--- config.mk ---
export PLATFORM = asap7
export DESIGN_NAME = gearbox_downsizing_2x
export DESIGN_NICKNAME = d
export VERILOG_FILES = /design/src/rtl/gearbox_pkg.sv /design/src/rtl/gearbox_downsizing_2x.sv
export SDC_FILE = /design/constraint.sdc
export NUM_CORES = 1
export LEC_CHECK = 0
export BUFFER_PORTS_ARGS = -buffer_cell BUFx2_ASAP7_75t_R
export CORE_ASPECT_RATIO = 1.1
export CORE_MARGIN = 2.5
export CORE_UTILIZATION = 45
export CORNER = TC
export DETAILED_ROUTE_END_ITERATION = 10
export PLACE_DENSITY = 0.74
export SLEW_MARGIN = 25
export SYNTH_ARGS = -nofsm -noshare
export SYNTH_HDL_FRONTEND = slang
export SYNTH_SLANG_ARGS = --single-unit
--- constraint.sdc ---
# times in ps, capacitances in fF
create_clock -name aclk -period 260 [get_ports aclk]
set_input_delay 52 -clock aclk [delete_from_list [all_inputs] [get_ports aclk]]
set_output_delay 52 -clock aclk [all_outputs]
set_load 2 [all_outputs]
--- src/rtl/gearbox_pkg.sv ---
// ============================================================================
// Module      : gearbox_pkg
// Description : Shared types for the gearbox family (state encoding).
// Revision    : 1.0 - initial release
// ============================================================================
`default_nettype none

package gearbox_pkg;

  typedef enum logic [1:0] {
    GBX_EMPTY  = 2'd0,
    GBX_FIRST  = 2'd1,
    GBX_SECOND = 2'd2
  } gbx_state_t;

endpackage : gearbox_pkg

`default_nettype wire

--- src/rtl/gearbox_downsizing_2x.sv ---
// ============================================================================
// Module      : gearbox_downsizing_2x
// Description : AXI-Stream 2:1 width halver; upper half is emitted first.
//               Optional macro GBX_DOWN_PARTIAL_EN adds in_tkeep_hi so a word
//               may carry only its lower half (single output beat).
// Revision    : 1.0 - initial release
// ============================================================================
`default_nettype none

module gearbox_downsizing_2x
  import gearbox_pkg::*;
#(
  parameter int N  = 5,
  parameter int NB = N * 8
) (
  input  logic            aclk,
  input  logic            areset,
  input  logic [2*NB-1:0] in_tdata,
  input  logic            in_tlast,
  input  logic            in_tvalid,
  output logic            in_tready,
`ifdef GBX_DOWN_PARTIAL_EN
  input  logic            in_tkeep_hi,
`endif
  output logic [NB-1:0]   out_tdata,
  output logic            out_tlast,
  output logic            out_tvalid,
  input  logic            out_tready
);

  gbx_state_t      state_q, state_d;
  logic [NB-1:0]   hold_q, hold_d;
  logic            hold_last_q, hold_last_d;
  logic [NB-1:0]   odata_q, odata_d;
  logic            olast_q, olast_d;
  logic            ovalid_q, ovalid_d;
  logic            w_accept;

  // Ready only depends on state and downstream ready, never on in_tvalid.
  assign in_tready = (state_q == GBX_EMPTY) || ((state_q == GBX_SECOND) && out_tready);
  assign w_accept  = in_tvalid && in_tready;

  always_ff @(posedge aclk or posedge areset) begin
    if (areset) begin
      state_q     <= GBX_EMPTY;
      hold_q      <= '0;
      hold_last_q <= 1'b0;
      odata_q     <= '0;
      olast_q     <= 1'b0;
      ovalid_q    <= 1'b0;
    end else begin
      state_q     <= state_d;
      hold_q      <= hold_d;
      hold_last_q <= hold_last_d;
      odata_q     <= odata_d;
      olast_q     <= olast_d;
      ovalid_q    <= ovalid_d;
    end
  end

  always_comb begin
    state_d     = state_q;
    hold_d      = hold_q;
    hold_last_d = hold_last_q;
    odata_d     = odata_q;
    olast_d     = olast_q;
    ovalid_d    = ovalid_q;

    case (state_q)
      GBX_EMPTY: ;
      GBX_FIRST: begin
        if (out_tready) begin
          odata_d = hold_q;
          olast_d = hold_last_q;
          state_d = GBX_SECOND;
        end
      end
      GBX_SECOND: begin
        if (out_tready && !w_accept) begin
          ovalid_d = 1'b0;
          state_d  = GBX_EMPTY;
        end
      end
      default: state_d = GBX_EMPTY;
    endcase

    // A new word can only arrive in EMPTY or in a completing SECOND, so it
    // overrides whatever the case above decided.
    if (w_accept) begin
      hold_d      = in_tdata[NB-1:0];
      hold_last_d = in_tlast;
      odata_d     = in_tdata[2*NB-1:NB];
      olast_d     = 1'b0;
      ovalid_d    = 1'b1;
      state_d     = GBX_FIRST;
`ifdef GBX_DOWN_PARTIAL_EN
      if (!in_tkeep_hi) begin
        odata_d = in_tdata[NB-1:0];
        olast_d = in_tlast;
        state_d = GBX_SECOND;
      end
`endif
    end
  end

  assign out_tdata  = odata_q;
  assign out_tlast  = olast_q;
  assign out_tvalid = ovalid_q;

endmodule : gearbox_downsizing_2x

`default_nettype wire

--- asap7_excerpts/config.mk ---
# Excerpt of asap7/config.mk
# A value set with ?= is a default, which the design's own settings replace.
export DONT_USE_CELLS          = *x1p*_ASAP7* *xp*_ASAP7*
export DONT_USE_CELLS          += SDF* ICG*
export MIN_ROUTING_LAYER       ?= M2
export MIN_CLK_ROUTING_LAYER   ?= M4
export MAX_ROUTING_LAYER       ?= M7
--- asap7_excerpts/tech.lef ---
# Excerpt of asap7/lef/asap7_tech_1x_201209.lef
LAYER M1
  TYPE ROUTING ;
  DIRECTION VERTICAL ;
  PITCH 0.036 ;
  WIDTH 0.018 ;
END M1
LAYER M2
  TYPE ROUTING ;
  DIRECTION HORIZONTAL ;
  WIDTH 0.018 ;
  PITCH 0.045 0.036 ;
END M2
LAYER M3
  TYPE ROUTING ;
  DIRECTION VERTICAL ;
  PITCH 0.036 ;
  WIDTH 0.018 ;
END M3
LAYER M4
  TYPE ROUTING ;
  DIRECTION HORIZONTAL ;
  PITCH 0.048 ;
  WIDTH 0.024 ;
END M4
LAYER M5
  TYPE ROUTING ;
  DIRECTION VERTICAL ;
  PITCH 0.048 ;
  WIDTH 0.024 ;
END M5
LAYER M6
  TYPE ROUTING ;
  DIRECTION HORIZONTAL ;
  PITCH 0.064 ;
  WIDTH 0.032 ;
END M6
LAYER M7
  TYPE ROUTING ;
  DIRECTION VERTICAL ;
  PITCH 0.064 ;
  WIDTH 0.032 ;
  TYPE ROUTING ;
  DIRECTION VERTICAL ;
END M7
# Excerpt of asap7/lef/asap7sc7p5t_28_R_1x_220121a.lef
SITE asap7sc7p5t
  CLASS CORE ;
  SIZE 0.054 BY 0.270 ;
END asap7sc7p5t
--- asap7_excerpts/setRC.tcl ---
# Excerpt of asap7/setRC.tcl
# kohm/um and fF/um, for estimates until the routed wires are extracted.
set_layer_rc -layer M2 -resistance 4.62311E-02 -capacitance 1.84542E-01
set_layer_rc -layer M3 -resistance 3.63251E-02 -capacitance 1.53955E-01
set_layer_rc -layer M4 -resistance 2.03083E-02 -capacitance 1.89434E-01
set_layer_rc -layer M5 -resistance 1.93005E-02 -capacitance 1.71593E-01
set_layer_rc -layer M6 -resistance 1.18619E-02 -capacitance 1.76146E-01
set_layer_rc -layer M7 -resistance 1.25311E-02 -capacitance 1.47030E-01
set_wire_rc -signal -resistance 3.23151E-02 -capacitance 1.73323E-01
set_wire_rc -clock -resistance 5.13971E-02 -capacitance 1.44549E-01
--- asap7_excerpts/cells.lib ---
/* Parts of the Liberty data used for synthesis and timing (excerpt, values as in the source).
   Cells: for some kinds of gate, the type with the most total area after synthesis (run 1). It also
   covers part of the worst setup path after synthesis (run 1). Delay tables are given for some arcs
   of that path. Where several tables fit an arc's edges, the slowest sets its delay; tables that
   set no delay on this path are left out. The other tables are samples, cut to their first index
   points. Units and nominal conditions, the same in each file, are given once. Other cells,
   attributes and tables are omitted. */
/* asap7/lib/NLDM/asap7sc7p5t_AO_RVT_TT_nldm_211120.lib.gz */
library (asap7sc7p5t_AO_RVT_TT_nldm_211120) {
  delay_model : table_lookup;
  capacitive_load_unit (1,ff);
  leakage_power_unit : "1pW";
  time_unit : "1ps";
  voltage_unit : "1V";
  nom_temperature : 25;
  nom_voltage : 0.7;
  operating_conditions (PVT_0P7V_25C) {
    process : 1;
    temperature : 25;
    voltage : 0.7;
  }
  lu_table_template (delay_template_7x7_x1) {
    variable_1 : input_net_transition;
    variable_2 : total_output_net_capacitance;
  }
  cell (AOI21x1_ASAP7_75t_R) {
    area : 0.11664;
    leakage_power () {
      value : 126.959;
    }
    pin (Y) {
      direction : output;
      function : "(!A1 * !B) + (!A2 * !B)";
      timing () {
        related_pin : "B";
        timing_sense : negative_unate;
        timing_type : combinational;
        when : "(A1 * !A2)";
        cell_rise (delay_template_7x7_x1) {
          index_1 ("5, 10, 20, 40, 80, 160, 320");
          index_2 ("0.36, 0.72, 1.44, 2.88, 5.76, 11.52, 23.04");
          values ( \
            "8.80199, 10.2761, 13.1697, 18.8431, 30.0584, 52.3643, 96.8933", \
            "10.3047, 11.7541, 14.7002, 20.4118, 31.6265, 53.9589, 98.4339", \
            "13.0771, 14.8806, 17.9231, 23.5692, 34.8207, 57.2122, 101.641", \
            "16.8376, 19.17, 23.2923, 30.0869, 41.5055, 63.7484, 108.211", \
            "21.7051, 24.8988, 30.3837, 39.5375, 54.1464, 77.5279, 121.396", \
            "28.1571, 32.4026, 39.7459, 52.1511, 71.3536, 102.296, 149.052", \
            "36.7224, 42.3474, 52.0501, 68.4358, 94.4841, 135.466, 197.9" \
          );
        }
      }
    }
    pin (A1) {
      direction : input;
      capacitance : 1.11252;
    }
    pin (A2) {
      direction : input;
      capacitance : 0.963289;
    }
    pin (B) {
      direction : input;
      capacitance : 1.13437;
    }
  }
}
/* asap7/lib/NLDM/asap7sc7p5t_OA_RVT_TT_nldm_211120.lib.gz */
library (asap7sc7p5t_OA_RVT_TT_nldm_211120) {
  lu_table_template (delay_template_7x7_x1) {
    variable_1 : input_net_transition;
    variable_2 : total_output_net_capacitance;
  }
  cell (OA211x2_ASAP7_75t_R) {
    area : 0.11664;
    leakage_power () {
      value : 158.446;
    }
    pin (Y) {
      direction : output;
      function : "(A1 * B * C) + (A2 * B * C)";
      timing () {
        related_pin : "C";
        timing_sense : positive_unate;
        timing_type : combinational;
        when : "(A1 * A2 * B)";
        cell_fall (delay_template_7x7_x1) {
          index_1 ("5, 10, 20, 40, 80, 160, 320");
          index_2 ("1.44, 2.88, 5.76, 11.52, 23.04, 46.08, 92.16");
          values ( \
            "37.0058, 41.0607, 47.5157, 58.1901, 77.7215, 115.512, 190.652", \
            "38.6479, 42.7264, 49.1665, 59.8445, 79.4002, 117.215, 192.336", \
            "42.104, 46.1781, 52.5883, 63.3702, 82.926, 120.724, 195.861", \
            "49.774, 53.8421, 60.2916, 71.0875, 90.6308, 128.458, 203.58", \
            "64.0913, 68.2256, 74.6866, 85.4773, 104.973, 142.811, 217.838", \
            "86.499, 91.0953, 98.195, 109.334, 129.061, 166.855, 241.953", \
            "118.42, 123.889, 131.769, 143.737, 163.894, 201.632, 276.585" \
          );
        }
      }
    }
    pin (A1) {
      direction : input;
      capacitance : 0.488092;
    }
    pin (A2) {
      direction : input;
      capacitance : 0.516908;
    }
    pin (B) {
      direction : input;
      capacitance : 0.393812;
    }
    pin (C) {
      direction : input;
      capacitance : 0.404454;
    }
  }
}
/* asap7/lib/NLDM/asap7sc7p5t_SEQ_RVT_TT_nldm_220123.lib */
library (asap7sc7p5t_SEQ_RVT_TT_nldm_220123) {
  power_lut_template (passive_power_template_7x1) {
    variable_1 : input_transition_time;
  }
  cell (DFFASRHQNx1_ASAP7_75t_R) {
    area : 0.37908;
    leakage_power () {
      value : 288.555;
    }
    pin (QN) {
      direction : output;
      function : "IQN";
    }
    pin (CLK) {
      direction : input;
      capacitance : 0.462899;
      internal_power () {
        when : "(!D * !RESETN * !SETN * !QN)";
        rise_power (passive_power_template_7x1) {
          index_1 ("5, 10, 20");
          values ( \
            "0.267014, 0.264108, 0.259228" \
          );
        }
      }
    }
    pin (D) {
      direction : input;
      capacitance : 0.561679;
    }
    pin (RESETN) {
      direction : input;
      capacitance : 0.73979;
    }
    pin (SETN) {
      direction : input;
      capacitance : 1.07945;
    }
    ff (IQN,IQNN) {
      clear : "!SETN";
      clocked_on : "CLK";
      next_state : "!D";
      preset : "!RESETN";
    }
  }
}
/* asap7/lib/NLDM/asap7sc7p5t_SIMPLE_RVT_TT_nldm_211120.lib.gz */
library (asap7sc7p5t_SIMPLE_RVT_TT_nldm_211120) {
  power_lut_template (power_template_7x7_x1) {
    variable_1 : input_transition_time;
    variable_2 : total_output_net_capacitance;
  }
  cell (NAND2x1_ASAP7_75t_R) {
    area : 0.08748;
    leakage_power () {
      value : 91.2355;
    }
    pin (Y) {
      direction : output;
      function : "(!A) + (!B)";
      internal_power () {
        related_pin : "B";
        rise_power (power_template_7x7_x1) {
          index_1 ("5, 10");
          index_2 ("0.72, 1.44, 2.88");
          values ( \
            "0.193895, 0.201608, 0.207855", \
            "0.186267, 0.19231, 0.1993" \
          );
        }
      }
    }
    pin (A) {
      direction : input;
      capacitance : 0.990183;
    }
    pin (B) {
      direction : input;
      capacitance : 0.990331;
    }
  }
}
* Yosys cells after proc, flatten, opt, wreduce, memory -nomap -nowiden
Index checks and enable logic that the tools add are counted.
** Cells by class
- Multiplexer cells :: 13
- Reductions and logical operators :: 13
- Equality and inequality tests :: 5
** Operator list (number)
- 40-bit two-way mux :: 3
- 2-bit nonzero test :: 4
- 1-bit two-way mux :: 6
- 2-bit two-way mux :: 3
- 2-bit one-hot mux with 3 select lines :: 1
- 2-bit AND reduction :: 2
- 1-bit logical AND :: 3
- 3-bit by 2-bit != test with 1-bit output, second input constant :: 1
- 3-bit != test, second input constant :: 1
- 3-bit AND reduction :: 1
- 2-bit by 1-bit == test with 1-bit output, second input constant :: 1
- 2-bit == test, second input constant :: 1
- 2-bit zero test :: 1
- 2-bit != test, second input constant :: 1
- 1-bit zero test :: 1
- 1-bit logical OR :: 1
** Storage, ports and cells
- Output and inout port bits :: 43
- Bits in registers :: 85
- Bits of input ports :: 85

* Depth between registers and ports, before layout
Gate-level depths: netlist (run 1).
- Word-level depth :: 9
- Depth in mapped cells :: 7

* Worst setup path before layout (run 1)
OpenSTA, ideal clock, no wires.
- Kind :: register -> register
- Start point :: register state_q[0]
- End point :: register odata_q[0], in the netlist out_tdata[0]
- Required time :: 234.2 ps
- Setup slack :: -2.8 ps
- Stages on the path, launching flop included :: 7
- Arrival :: 237.0 ps
- Buffers on the path :: 3
- Setup time :: 25.8 ps
- Cells stage by stage :: DFFASRHQNx1 -> OA211x2 -> BUFx4f -> BUFx6f -> BUFx3 -> OA211x2 -> AOI21x1
** Between the ends
- Longest elaborated chain between the ends :: 6
- Elaborated cells on any way between the ends :: 10
- Those cells by class :: eq/ne (2); mux (1); reduce/logical (7)
** RTL lines
- from (decl) :: line gearbox_downsizing_2x.sv:31 : gbx_state_t state_q, state_d;
- from (signal assigned) :: line gearbox_downsizing_2x.sv:52 : state_q <= state_d;
- 2-bit == test :: line gearbox_downsizing_2x.sv:40 : assign in_tready = (state_q == GBX_EMPTY) || ((state_q == GBX_SECOND) && out_tready);
- 1-bit logical AND :: line gearbox_downsizing_2x.sv:40
- 1-bit logical OR :: line gearbox_downsizing_2x.sv:40
- 1-bit logical AND :: line gearbox_downsizing_2x.sv:41 : assign w_accept = in_tvalid && in_tready;
- 2-bit nonzero test (no line)
- 2-bit AND reduction (no line)
- to (signal assigned) :: line gearbox_downsizing_2x.sv:55 : odata_q <= odata_d;
- to (decl) :: line gearbox_downsizing_2x.sv:34 : logic [NB-1:0] odata_q, odata_d;
Parallel ways exist; a longest one is shown, timed or not.
A chain may end at the register's enable or synchronous reset.

* Final worst setup path (run 1)
- Start point :: register state_q[1]
- End point :: register odata_q[31], in the netlist out_tdata[31]
Same word-level chain as after synthesis.

* The excerpt's cells in the synthesized netlist (run 1)
** Cells by type
- DFFASRHQNx1 :: number 85, area 32.222 um2
- NAND2x1 :: number 78, area 6.823 um2
- OA211x2 :: number 42, area 4.899 um2
- AOI21x1 :: number 39, area 4.549 um2
- types not in the excerpt (17) :: number 135, area 10.396 um2
- total :: number 379, area 58.889 um2

* Worst setup path after synthesis (run 1), arc by arc
OpenSTA, ideal clock, no wires.
** Launch
- Kind :: register -> register
- Clock arrival at the launching flip-flop :: 0.0 ps
** Arc by arc
- DFFASRHQNx1 :: pins CLK -> QN, edge in and out rise -> fall, input transition 0.0 ps, fanout 7, output load 3.65 fF, arc delay 69.1 ps
- OA211x2 :: pins C -> Y, edge in and out fall -> fall, input transition 43.0 ps, fanout 1, output load 1.00 fF, arc delay 49.6 ps
- BUFx4f :: pins A -> Y, edge in and out fall -> fall, input transition 14.2 ps, fanout 8, output load 4.93 fF, arc delay 23.0 ps
- BUFx6f :: pins A -> Y, edge in and out fall -> fall, input transition 13.0 ps, fanout 10, output load 9.54 fF, arc delay 23.5 ps
- BUFx3 :: pins A -> Y, edge in and out fall -> fall, input transition 15.5 ps, fanout 10, output load 5.17 fF, arc delay 25.6 ps
- OA211x2 :: pins A2 -> Y, edge in and out fall -> fall, input transition 16.3 ps, fanout 1, output load 1.13 fF, arc delay 33.9 ps
- AOI21x1 :: pins B -> Y, edge in and out fall -> rise, input transition 14.5 ps, fanout 1, output load 0.56 fF, arc delay 12.5 ps
** End of the path
- Arrival :: 237.0 ps
- Required time :: 234.2 ps
- Setup slack :: -2.8 ps

==> results of run 1 <==
-- metal layers --
layer / up-vias / global-route usage (%) / routed length [µm]
M5: 2 / 4.34 / 144
M1: 1603 / - / -
M7: - / 0 / 0
M3: 273 / 11.4 / 646
M2: 2266 / 11.7 / 475
M6: 0 / 0 / 0
M4: 98 / 2.97 / 170
-- cells in the final DEF (no fill, tap or decap), drive strengths merged --
cell type / netlist / final
BUF: 27 / 167
DFFASRHQN: 85 / 85
TIEHI: 1 / 85
NAND2: 78 / 78
INV: 48 / 51
OA21: 43 / 43
OA211: 42 / 42
AOI21: 39 / 39
AO21: 3 / 3
OR2: 3 / 3
OAI21: 2 / 2
AND2: 2 / 2
AO32: 1 / 1
AND3: 1 / 1
OAI22: 1 / 1
NOR2: 1 / 1
OR3: 1 / 1
OA22: 1 / 1
-- through the flow --
stage          setup WS, ps  std cells
2_1_floorplan          1.63        463
3_3_place_gp           10.3        667
3_5_place_dp           4.12        667
4_1_cts               -5.54        684
5_1_grt               -18.0        692
6_report              -12.1        692
-- sequential cells by signal (all words and copies together) (netlist names) --
signal / flops
out_tlast: 1
state_q: 2
hold_last_q: 1
out_tvalid: 1
hold_q: 40
out_tdata: 40
-- worst max-delay path, cell delays in order (launching register included) --
cell and delay, ps:
DFFASRHQNx1 71, BUFx3 27, AO21x1 27, OA211x2 43
BUFx6f 25, OA211x2 42, AOI21x1 13
-- worst min path at each step --
stage | from | endpoint | slack (ps) | cells after the start
floorplan | out_tdata[0] | out_tdata[0] | 56 | 1
global placement | out_tdata[20] | out_tdata[20] | 58 | 1
detailed placement | out_tdata[25] | out_tdata[25] | 58 | 1
CTS | in_tdata[36] | hold_q[36] | 5 | 2
global route | in_tdata[16] | hold_q[16] | 2 | 2
finish | in_tdata[36] | hold_q[36] | 6 | 2
-- kinds of logic after synthesis --
| logic type | synth area share, % |
|---|---|
| DFF | 54.7 |
| and+or+nand+nor | 12.8 |
| other | 0.0743 |
| buffers and inverters | 7.40 |
| AOI/OAI and AO/OA | 25.0 |
-- report_power, final --
| group | leakage, nW | total [mW] | internal (mW) | switching [mW] |
|---|---|---|---|---|
| combinational | 35.2 | 0.912 | 0.472 | 0.439 |
| clock | 1.99 | 0.232 | 0.103 | 0.129 |
| sequential | 15.9 | 0.828 | 0.689 | 0.139 |
| total | 53.1 | 1.97 | 1.27 | 0.707 |
-- what timing repair did --
action / 4_1_cts / 5_1_grt
setup endpoints to repair: 1 / 53
cloned: 0 / 4
hold buffers: 0 / 0
pin swaps: 1 / 1
hold endpoints to repair: 0 / 0
gates resized for setup: 2 / 3
setup buffers: 1 / 4
-- final cells by class --
class,instances,area (µm²),area share [%]
Tap cell,86,2.51,3.23
Inverter,48,2.11,2.72
Tie cell,85,3.72,4.79
Sequential cell,85,32.2,41.5
Multi-Input combinational cell,218,22.3,28.8
Timing Repair Buffer,154,13.0,16.8
Clock inverter,3,0.219,0.282
Clock buffer,13,1.44,1.86
==> flow_metrics.env, run 1 <==
export IMPL_grt_pass1_wl_mm=2.09
export IMPL_dpl_hpwl_mm=1.06
export IMPL_gp_congestion=0.558
export IMPL_ctsRootBufferMaster="BUFx4"
export IMPL_drt_iter0_markers=123
export IMPL_stdcell_area_um2=77.6
export IMPL_die_w_um=15.9
export IMPL_chipHeight_um=17.0
export IMPL_crit_path_end_kind="register"
export IMPL_status="finished, violations left"
export IMPL_first_pass_iters=3
export IMPL_vias_per_cell=6.13
export IMPL_period_minus_slack_ps=272
export IMPL_ys_flop_type="DFFASRHQNx1"
export IMPL_postLayoutCoreUtil_pct=61.6
export IMPL_ios=128
export IMPL_cts_tree="built"
export IMPL_r2r_start="state_q[1]"
export IMPL_powerDensity_nw_per_um2=25400
export IMPL_synth_top_area_share_pct=54.7
export IMPL_fin_ws_ps=-12.1
export IMPL_drc=0
export IMPL_start_kind="register"
export IMPL_fin_crit_sh_pct=105
export IMPL_vdd_drop_max_mv=12.5
export IMPL_critPathKind="reg -> reg"
export IMPL_diodes=0
export IMPL_post_drt_wl_per_cell_um=2.08
export IMPL_cts_htree_levels=3
export IMPL_cts_sink_count=85
export IMPL_place_area_um2=74.5
export IMPL_finalPower_mw=1.97
export IMPL_grt_setup_unrepaired="true"
export IMPL_initial_core_util_pct=46.7
export IMPL_hold_violations=0
export IMPL_rows=43
export IMPL_via_count=4242
export IMPL_drv_cap=0
export IMPL_drv_slew=0
export IMPL_cellLeakagePower_nw=53.1
export IMPL_path_clk_slew_ps=26
export IMPL_cts_buffer_depth=2
export IMPL_dieArea_um2=270
export IMPL_synth_seq_cells=85
export IMPL_yosysWarnings=1
export IMPL_grt_use_total_pct=6.12
export IMPL_slew_headroom_pct=41.2
export IMPL_setup_tns_ps=-305
export IMPL_nNetsFinal=686
export IMPL_synthDistinctLibCells=21
export IMPL_yosysMostFrequentCell="DFFASRHQNx1"
export IMPL_drive_above_1_share_pct=43.2
export IMPL_setup_violations_final=40
export IMPL_syn2layout_area_growth_pct=31.8
export IMPL_avgSynthCellArea_um2=0.155
export IMPL_crit_required_ps=305
export IMPL_drt_wl_total_mm=1.44
export IMPL_cts_buffers=9
export IMPL_r2r_end="out_tdata[31]"
export IMPL_syn_inst=379
export IMPL_reg2reg_depth=6
export IMPL_startpoint="state_q[1]"
export IMPL_fmax_ghz=3.68
export IMPL_async_flop_share_pct=100
export IMPL_clkLatencyLatePin_ps=64
export IMPL_synth_top_cells_by_area="DFFASRHQNx1 55%, NAND2x1 12%, OA211x2 8.3%"
export IMPL_first_global_vias=4010
export IMPL_hold_path_class="in -> reg"
export IMPL_arrival_ps=317
export IMPL_clock_skew_final_ps=4.45
export IMPL_endpoint="out_tdata[31]"
export IMPL_postRouteAntennaNets=0
export IMPL_grt_max_degree=86
export IMPL_reg2reg_slack_ps=-12
export IMPL_synth_commonest_cells="85 x DFFASRHQNx1, 78 x NAND2x1, 48 x INVx1"
export IMPL_synth_area_um2=58.9
export IMPL_grt_remaining_overflow=0
export IMPL_critPathMaxFanout=20
export IMPL_synth_top_cell_by_area="DFFASRHQNx1"
export IMPL_core_um2=126
export IMPL_fillers=692
export IMPL_port_buffers=127
export IMPL_seq_area_frac_synth_pct=54.7
export IMPL_hold_ws_ps=6.38
export IMPL_violations="negative setup slack"
export IMPL_tightest_slew_ps=188
Note: power is estimated with default switching activity, not from simulation.
==> inputs of run 2 (changes only) <==
Settings changed: TNS_END_PERCENT set to 1.
==> run 2 against run 1 <==
The flow still finishes with violations (negative setup slack). Sequential share of layout area increased by 0.62 points. Sequential cell count unchanged. Maximum frequency increased by 3.5%. First-iteration DRC count increased by 27%. Via count decreased by 0.47%. Critical path type is now reg -> out. Critical endpoint is now in_tready. Largest cell class unchanged. Largest power group unchanged.
==> flow_metrics.env, run 2 (same netlist as run 1, synthesis figures left out) <==
export IMPL_cts_htree_levels=3
export IMPL_grt_pass1_wl_mm=2.13
export IMPL_core_um2=126
export IMPL_start_kind="register"
export IMPL_arrival_ps=211
export IMPL_cts_tree="built"
export IMPL_hold_path_class="in -> reg"
export IMPL_setup_tns_ps=-2.92
export IMPL_setup_violations_final=1
export IMPL_slew_headroom_pct=54.5
export IMPL_p_int_mw=1.28
export IMPL_ctsRootBufferMaster="BUFx4"
export IMPL_dpl_hpwl_mm=1.10
export IMPL_cts_buffer_depth=2
export IMPL_drv_cap=0
export IMPL_fin_crit_sh_pct=101
export IMPL_initial_core_util_pct=46.7
export IMPL_via_count=4222
export IMPL_drv_slew=0
export IMPL_grt_max_degree=46
export IMPL_grt_setup_unrepaired="true"
export IMPL_final_common_cell="BUFx2"
export IMPL_status="finished, violations left"
export IMPL_hold_violations=0
export IMPL_die_w_um=15.9
export IMPL_syn2layout_area_growth_pct=29.8
export IMPL_post_drt_wl_per_cell_um=2.07
export IMPL_nNetsFinal=676
export IMPL_port_buffers=127
export IMPL_crit_slowest_cell="DFFASRHQNx1"
export IMPL_grt_remaining_overflow=0
export IMPL_fmax_ghz=3.80
export IMPL_path_clk_slew_ps=25
export IMPL_powerDensity_nw_per_um2=25900
export IMPL_clkLatencyLatePin_ps=64
export IMPL_vias_per_cell=6.19
export IMPL_chipHeight_um=17.0
export IMPL_p_clk_share_pct=13.8
export IMPL_path_cells="BUFx3 -> OA21x2 -> BUFx6f"
export IMPL_drive_above_1_share_pct=42.3
export IMPL_wl_m4_um=207
export IMPL_drt_wl_total_mm=1.41
export IMPL_fin_ws_ps=-2.92
export IMPL_swShare_pct=35.4
export IMPL_first_global_vias=3987
export IMPL_drt_iter0_markers=156
export IMPL_crit_required_ps=208
export IMPL_critPathKind="reg -> out"
export IMPL_cts_buffers=9
export IMPL_seq_area_um2=32.2
export IMPL_first_pass_iters=4
export IMPL_postLayoutCoreUtil_pct=60.7
export IMPL_fillers=714
export IMPL_rows=43
export IMPL_final_cell_mix="127 x BUFx2, 85 x DFFASRHQNx1, 85 x TIEHIx1"
export IMPL_crit_path_end_kind="primary output"
export IMPL_comb_power_share_pct=44.3
export IMPL_switching_power_mw=0.700
export IMPL_tightest_slew_ps=146
export IMPL_drc=0
export IMPL_grt_use_total_pct=6.25
export IMPL_clock_skew_final_ps=3.70
export IMPL_gp_congestion=0.552
export IMPL_period_minus_slack_ps=263
export IMPL_wl_m2_um=492
export IMPL_cp_slowest_stage_delay_ps=74
export IMPL_postRouteAntennaNets=0
export IMPL_dieArea_um2=270
export IMPL_diodes=0
export IMPL_violations="negative setup slack"
export IMPL_cellLeakagePower_nw=50.9
export IMPL_critPathMaxFanout=4
export IMPL_multi_input_area_um2=22.3
export IMPL_cts_sink_count=85
export IMPL_vdd_drop_max_mv=12.0
export IMPL_ios=128
export IMPL_wl_m3_um=583
export IMPL_pwr_share_seq_pct=41.9
run 2: cell types whose count changed in the layout (fill, tap and decap cells not counted), moves of 2 or more:
cell | before | now
INVx3 | 3 | 1
BUFx3 | 15 | 8
BUFx16f | 2 | 0
BUFx10 | 2 | 6
run 2: final cells by class:
type | instances | share of cell area, %
flip-flops and latches | 85 | 42.1
clock inverters | 1 | 0.0953
well taps | 86 | 3.28
tie cells | 85 | 4.86
multi-input cells | 218 | 29.1
clock buffers | 15 | 2.59
inverters | 48 | 2.77
repair buffers | 144 | 15.1
run 2: path summary, 6_finish.rpt:
check | slack (ps) | depth (start not counted) | endpoint | startpoint
max | -3 | 3 | in_tready | state_q[1]
min reg2reg | 57 | 1 | out_tdata[8] | out_tdata[8]
max in group asynchronous | 191 | 3 | out_tdata[24] | areset
min in group asynchronous | 23 | 3 | hold_q[1] | areset
min | 7 | 2 | hold_q[36] | in_tdata[36]
max reg2reg | 2 | 4 | out_tdata[12] | state_q[0]
run 2: stage by stage:
step	worst slack (ps)	total power, mW	hold slack, ps	instance area (µm²)	cells
detailed placement	1.20	1.72	57.8	74.1	665
finish	-2.92	1.98	7.38	76.5	682
floorplan	-2.82	1.49	56.0	62.6	463
global route	-10.7	2.06	2.42	76.5	682
global placement	6.25	1.70	57.4	74.1	665
CTS	-3.30	1.99	4.93	76.3	682
run 2: timing repair:
item,CTS,global route
gates resized for setup,2,3
hold buffers,0,0
setup endpoints to repair,1,38
pin swaps,0,4
setup buffers,1,0
run 2: critical path, delay by kind of cell, from the launching register on:
kind | cells | cell delay, ps
flip-flops | 1 | 74
AO/OA/AOI/OAI | 1 | 26
buffers and inverters | 2 | 47
run 2: routing by layer:
layer	GRT usage [%]	share of wire (%)
M2	12.5	35
M4	4.34	15
M5	3.76	9.2
M7	0	0
M6	0	0
M3	10.6	41
run 2: power by group through the flow:
stage	registers, mW	logic (mW)	clock network (mW)
after floorplan	0.822	0.667	0
after global placement	0.839	0.865	0
after detailed placement	0.842	0.877	0
after CTS	0.830	0.885	0.277
after global routing	0.842	0.928	0.288
final	0.829	0.875	0.274
==> inputs of run 3 (changes only) <==
Settings changed: SETUP_SLACK_MARGIN set to 30.0.
==> run 3 against run 2 <==
The run still ends with negative setup slack unresolved. Utilization grew 0.29 points. Final cell count unchanged. Highest routed layer unchanged. Register-to-register slack is essentially flat. Critical path depth unchanged. Total power increased by 0.75%. Clock power about the same. Cell area is 0.48% higher. Maximum frequency decreased by 0.10%. Largest power group unchanged. Worst hold slack got worse by 0.33 ps.
==> flow_metrics.env, run 3 (same netlist as run 1, synthesis figures left out) <==
export IMPL_status="finished, violations left"
export IMPL_violations="negative setup slack"
export IMPL_comb_power_share_pct=44.6
export IMPL_post_drt_wl_per_cell_um=2.09
export IMPL_drv_cap=0
export IMPL_setup_violations_final=1
export IMPL_start_kind="register"
export IMPL_dpl_hpwl_mm=1.10
export IMPL_vias_per_cell=6.25
export IMPL_r2r_start="state_q[0]"
export IMPL_arrival_ps=211
export IMPL_drive_above_1_share_pct=42.8
export IMPL_ios=128
export IMPL_cts_tree="built"
export IMPL_crit_required_ps=208
export IMPL_p_clk_share_pct=13.7
export IMPL_fin_ws_ps=-3.20
export IMPL_cts_buffers=9
export IMPL_stdcell_area_um2=76.8
export IMPL_drv_slew=0
export IMPL_slew_headroom_pct=55.2
export IMPL_r2r_end="out_tdata[20]"
export IMPL_wl_m3_um=595
export IMPL_finalPower_mw=1.99
export IMPL_drt_iter0_markers=134
export IMPL_grt_pass1_wl_mm=2.13
export IMPL_clock_skew_final_ps=3.73
export IMPL_instances_no_fill=682
export IMPL_drc=0
export IMPL_postLayoutCoreUtil_pct=61.0
export IMPL_wl_m2_um=488
export IMPL_powerDensity_nw_per_um2=25900
export IMPL_p_int_mw=1.29
export IMPL_multi_input_area_um2=22.4
export IMPL_final_cell_mix="122 x BUFx2, 85 x DFFASRHQNx1, 85 x TIEHIx1"
export IMPL_grt_max_degree=46
export IMPL_cts_sink_count=85
export IMPL_syn2layout_area_growth_pct=30.5
export IMPL_critPathMaxFanout=4
export IMPL_rows=43
export IMPL_crit_path_end_kind="primary output"
export IMPL_fin_crit_sh_pct=101
export IMPL_postRouteAntennaNets=0
export IMPL_drt_wl_total_mm=1.42
export IMPL_port_buffers=127
export IMPL_period_minus_slack_ps=263
export IMPL_place_area_um2=74.1
export IMPL_dp_slack_ps=1.20
export IMPL_ctsRootBufferMaster="BUFx4"
export IMPL_seq_area_um2=32.2
export IMPL_fillers=712
export IMPL_nNetsFinal=676
export IMPL_cellLeakagePower_nw=51.5
export IMPL_final_common_cell="BUFx2"
export IMPL_wl_m4_um=210
export IMPL_chipHeight_um=17.0
export IMPL_first_pass_iters=4
export IMPL_vdd_drop_max_mv=12.1
export IMPL_core_um2=126
export IMPL_cts_buffer_depth=2
export IMPL_via_count=4263
export IMPL_diodes=0
export IMPL_holdPathEnd="hold_q[36]"
export IMPL_path_clk_slew_ps=25
export IMPL_min_path_cells=2
export IMPL_reg2reg_slack_ps=2
export IMPL_cts_htree_levels=3
export IMPL_grt_use_total_pct=6.24
export IMPL_initial_core_util_pct=46.7
export IMPL_pwr_share_seq_pct=41.7
export IMPL_hold_path_class="in -> reg"
export IMPL_first_global_vias=3967
export IMPL_swShare_pct=35.4
export IMPL_gp_congestion=0.552
export IMPL_hold_violations=0
export IMPL_tightest_slew_ps=143
export IMPL_dp_cells=665
export IMPL_die_w_um=15.9
export IMPL_grt_setup_unrepaired="true"
export IMPL_switching_power_mw=0.705
export IMPL_hp_start="in_tdata[36]"
export IMPL_fmax_ghz=3.80
export IMPL_clkLatencyLatePin_ps=64
export IMPL_dieArea_um2=270
export IMPL_reg2reg_depth=5
export IMPL_critPathKind="reg -> out"
export IMPL_grt_remaining_overflow=0
[run 3: changes by cell type in the layout (fill, tap and decap cells not counted)]
cell,delta
BUFx3,+4
NAND2x2,+3
NAND2x1,-3
BUFx10,+1
BUFx2,-5
[run 3: how the worst max path moves through the flow]
| stage | start | endpoint | slack (ps) | cells after the start |
|---|---|---|---|---|
| finish | state_q[1] | in_tready | -3 | 3 |
| global route | state_q[1] | in_tready | -11 | 3 |
| global placement | state_q[0] | out_tdata[12] | 6 | 4 |
| detailed placement | state_q[0] | out_tdata[0] | 1 | 5 |
| CTS | state_q[1] | in_tready | -3 | 3 |
| floorplan | state_q[0] | out_tdata[0] | -3 | 6 |
[run 3: power groups by stage]
stage	sequential [mW]	combinational, mW	clock, mW
3_3_place_gp	0.839	0.865	0
2_1_floorplan	0.822	0.667	0
4_1_cts	0.830	0.893	0.277
5_1_grt	0.845	0.941	0.288
3_5_place_dp	0.842	0.877	0
6_report	0.832	0.888	0.273
[run 3: area by class of cell]
cell class,instances,share of cell area (%)
Sequential cell,85,41.9
Multi-Input combinational cell,218,29.2
Timing Repair Buffer,144,15.3
Tie cell,85,4.84
Tap cell,86,3.26
Inverter,48,2.75
Clock buffer,15,2.58
Clock inverter,1,0.0949
[run 3: critical path: stages (launching register included)]
cell and delay (ps):
DFFASRHQNx1 75, BUFx3 28, OA21x2 26, BUFx6f 18
[run 3: per-layer routing]
metal,GRT usage [%],share of wire (%)
M2,12.6,34
M3,10.5,42
M4,4.34,15
M5,3.75,9.0
M6,0,0
M7,0,0
[run 3: repair_timing]
action                                 in CTS  in global routing
pin swaps                                  81                 62
endpoints found under the hold margin       0                  0
cloned                                      0                  0
resized for setup                           9                  9
hold buffers                                0                  0
setup buffers                               1                  0
setup endpoints to repair                  70                 87
[run 3: through the flow]
| stage | hold slack, ps | TNS (ps) |
|---|---|---|
| global route | 2.42 | -61.8 |
| CTS | 4.66 | -3.30 |
| global placement | 57.4 | 0 |
| detailed placement | 57.8 | 0 |
| finish | 7.05 | -3.20 |
| floorplan | 56.0 | -28.2 |
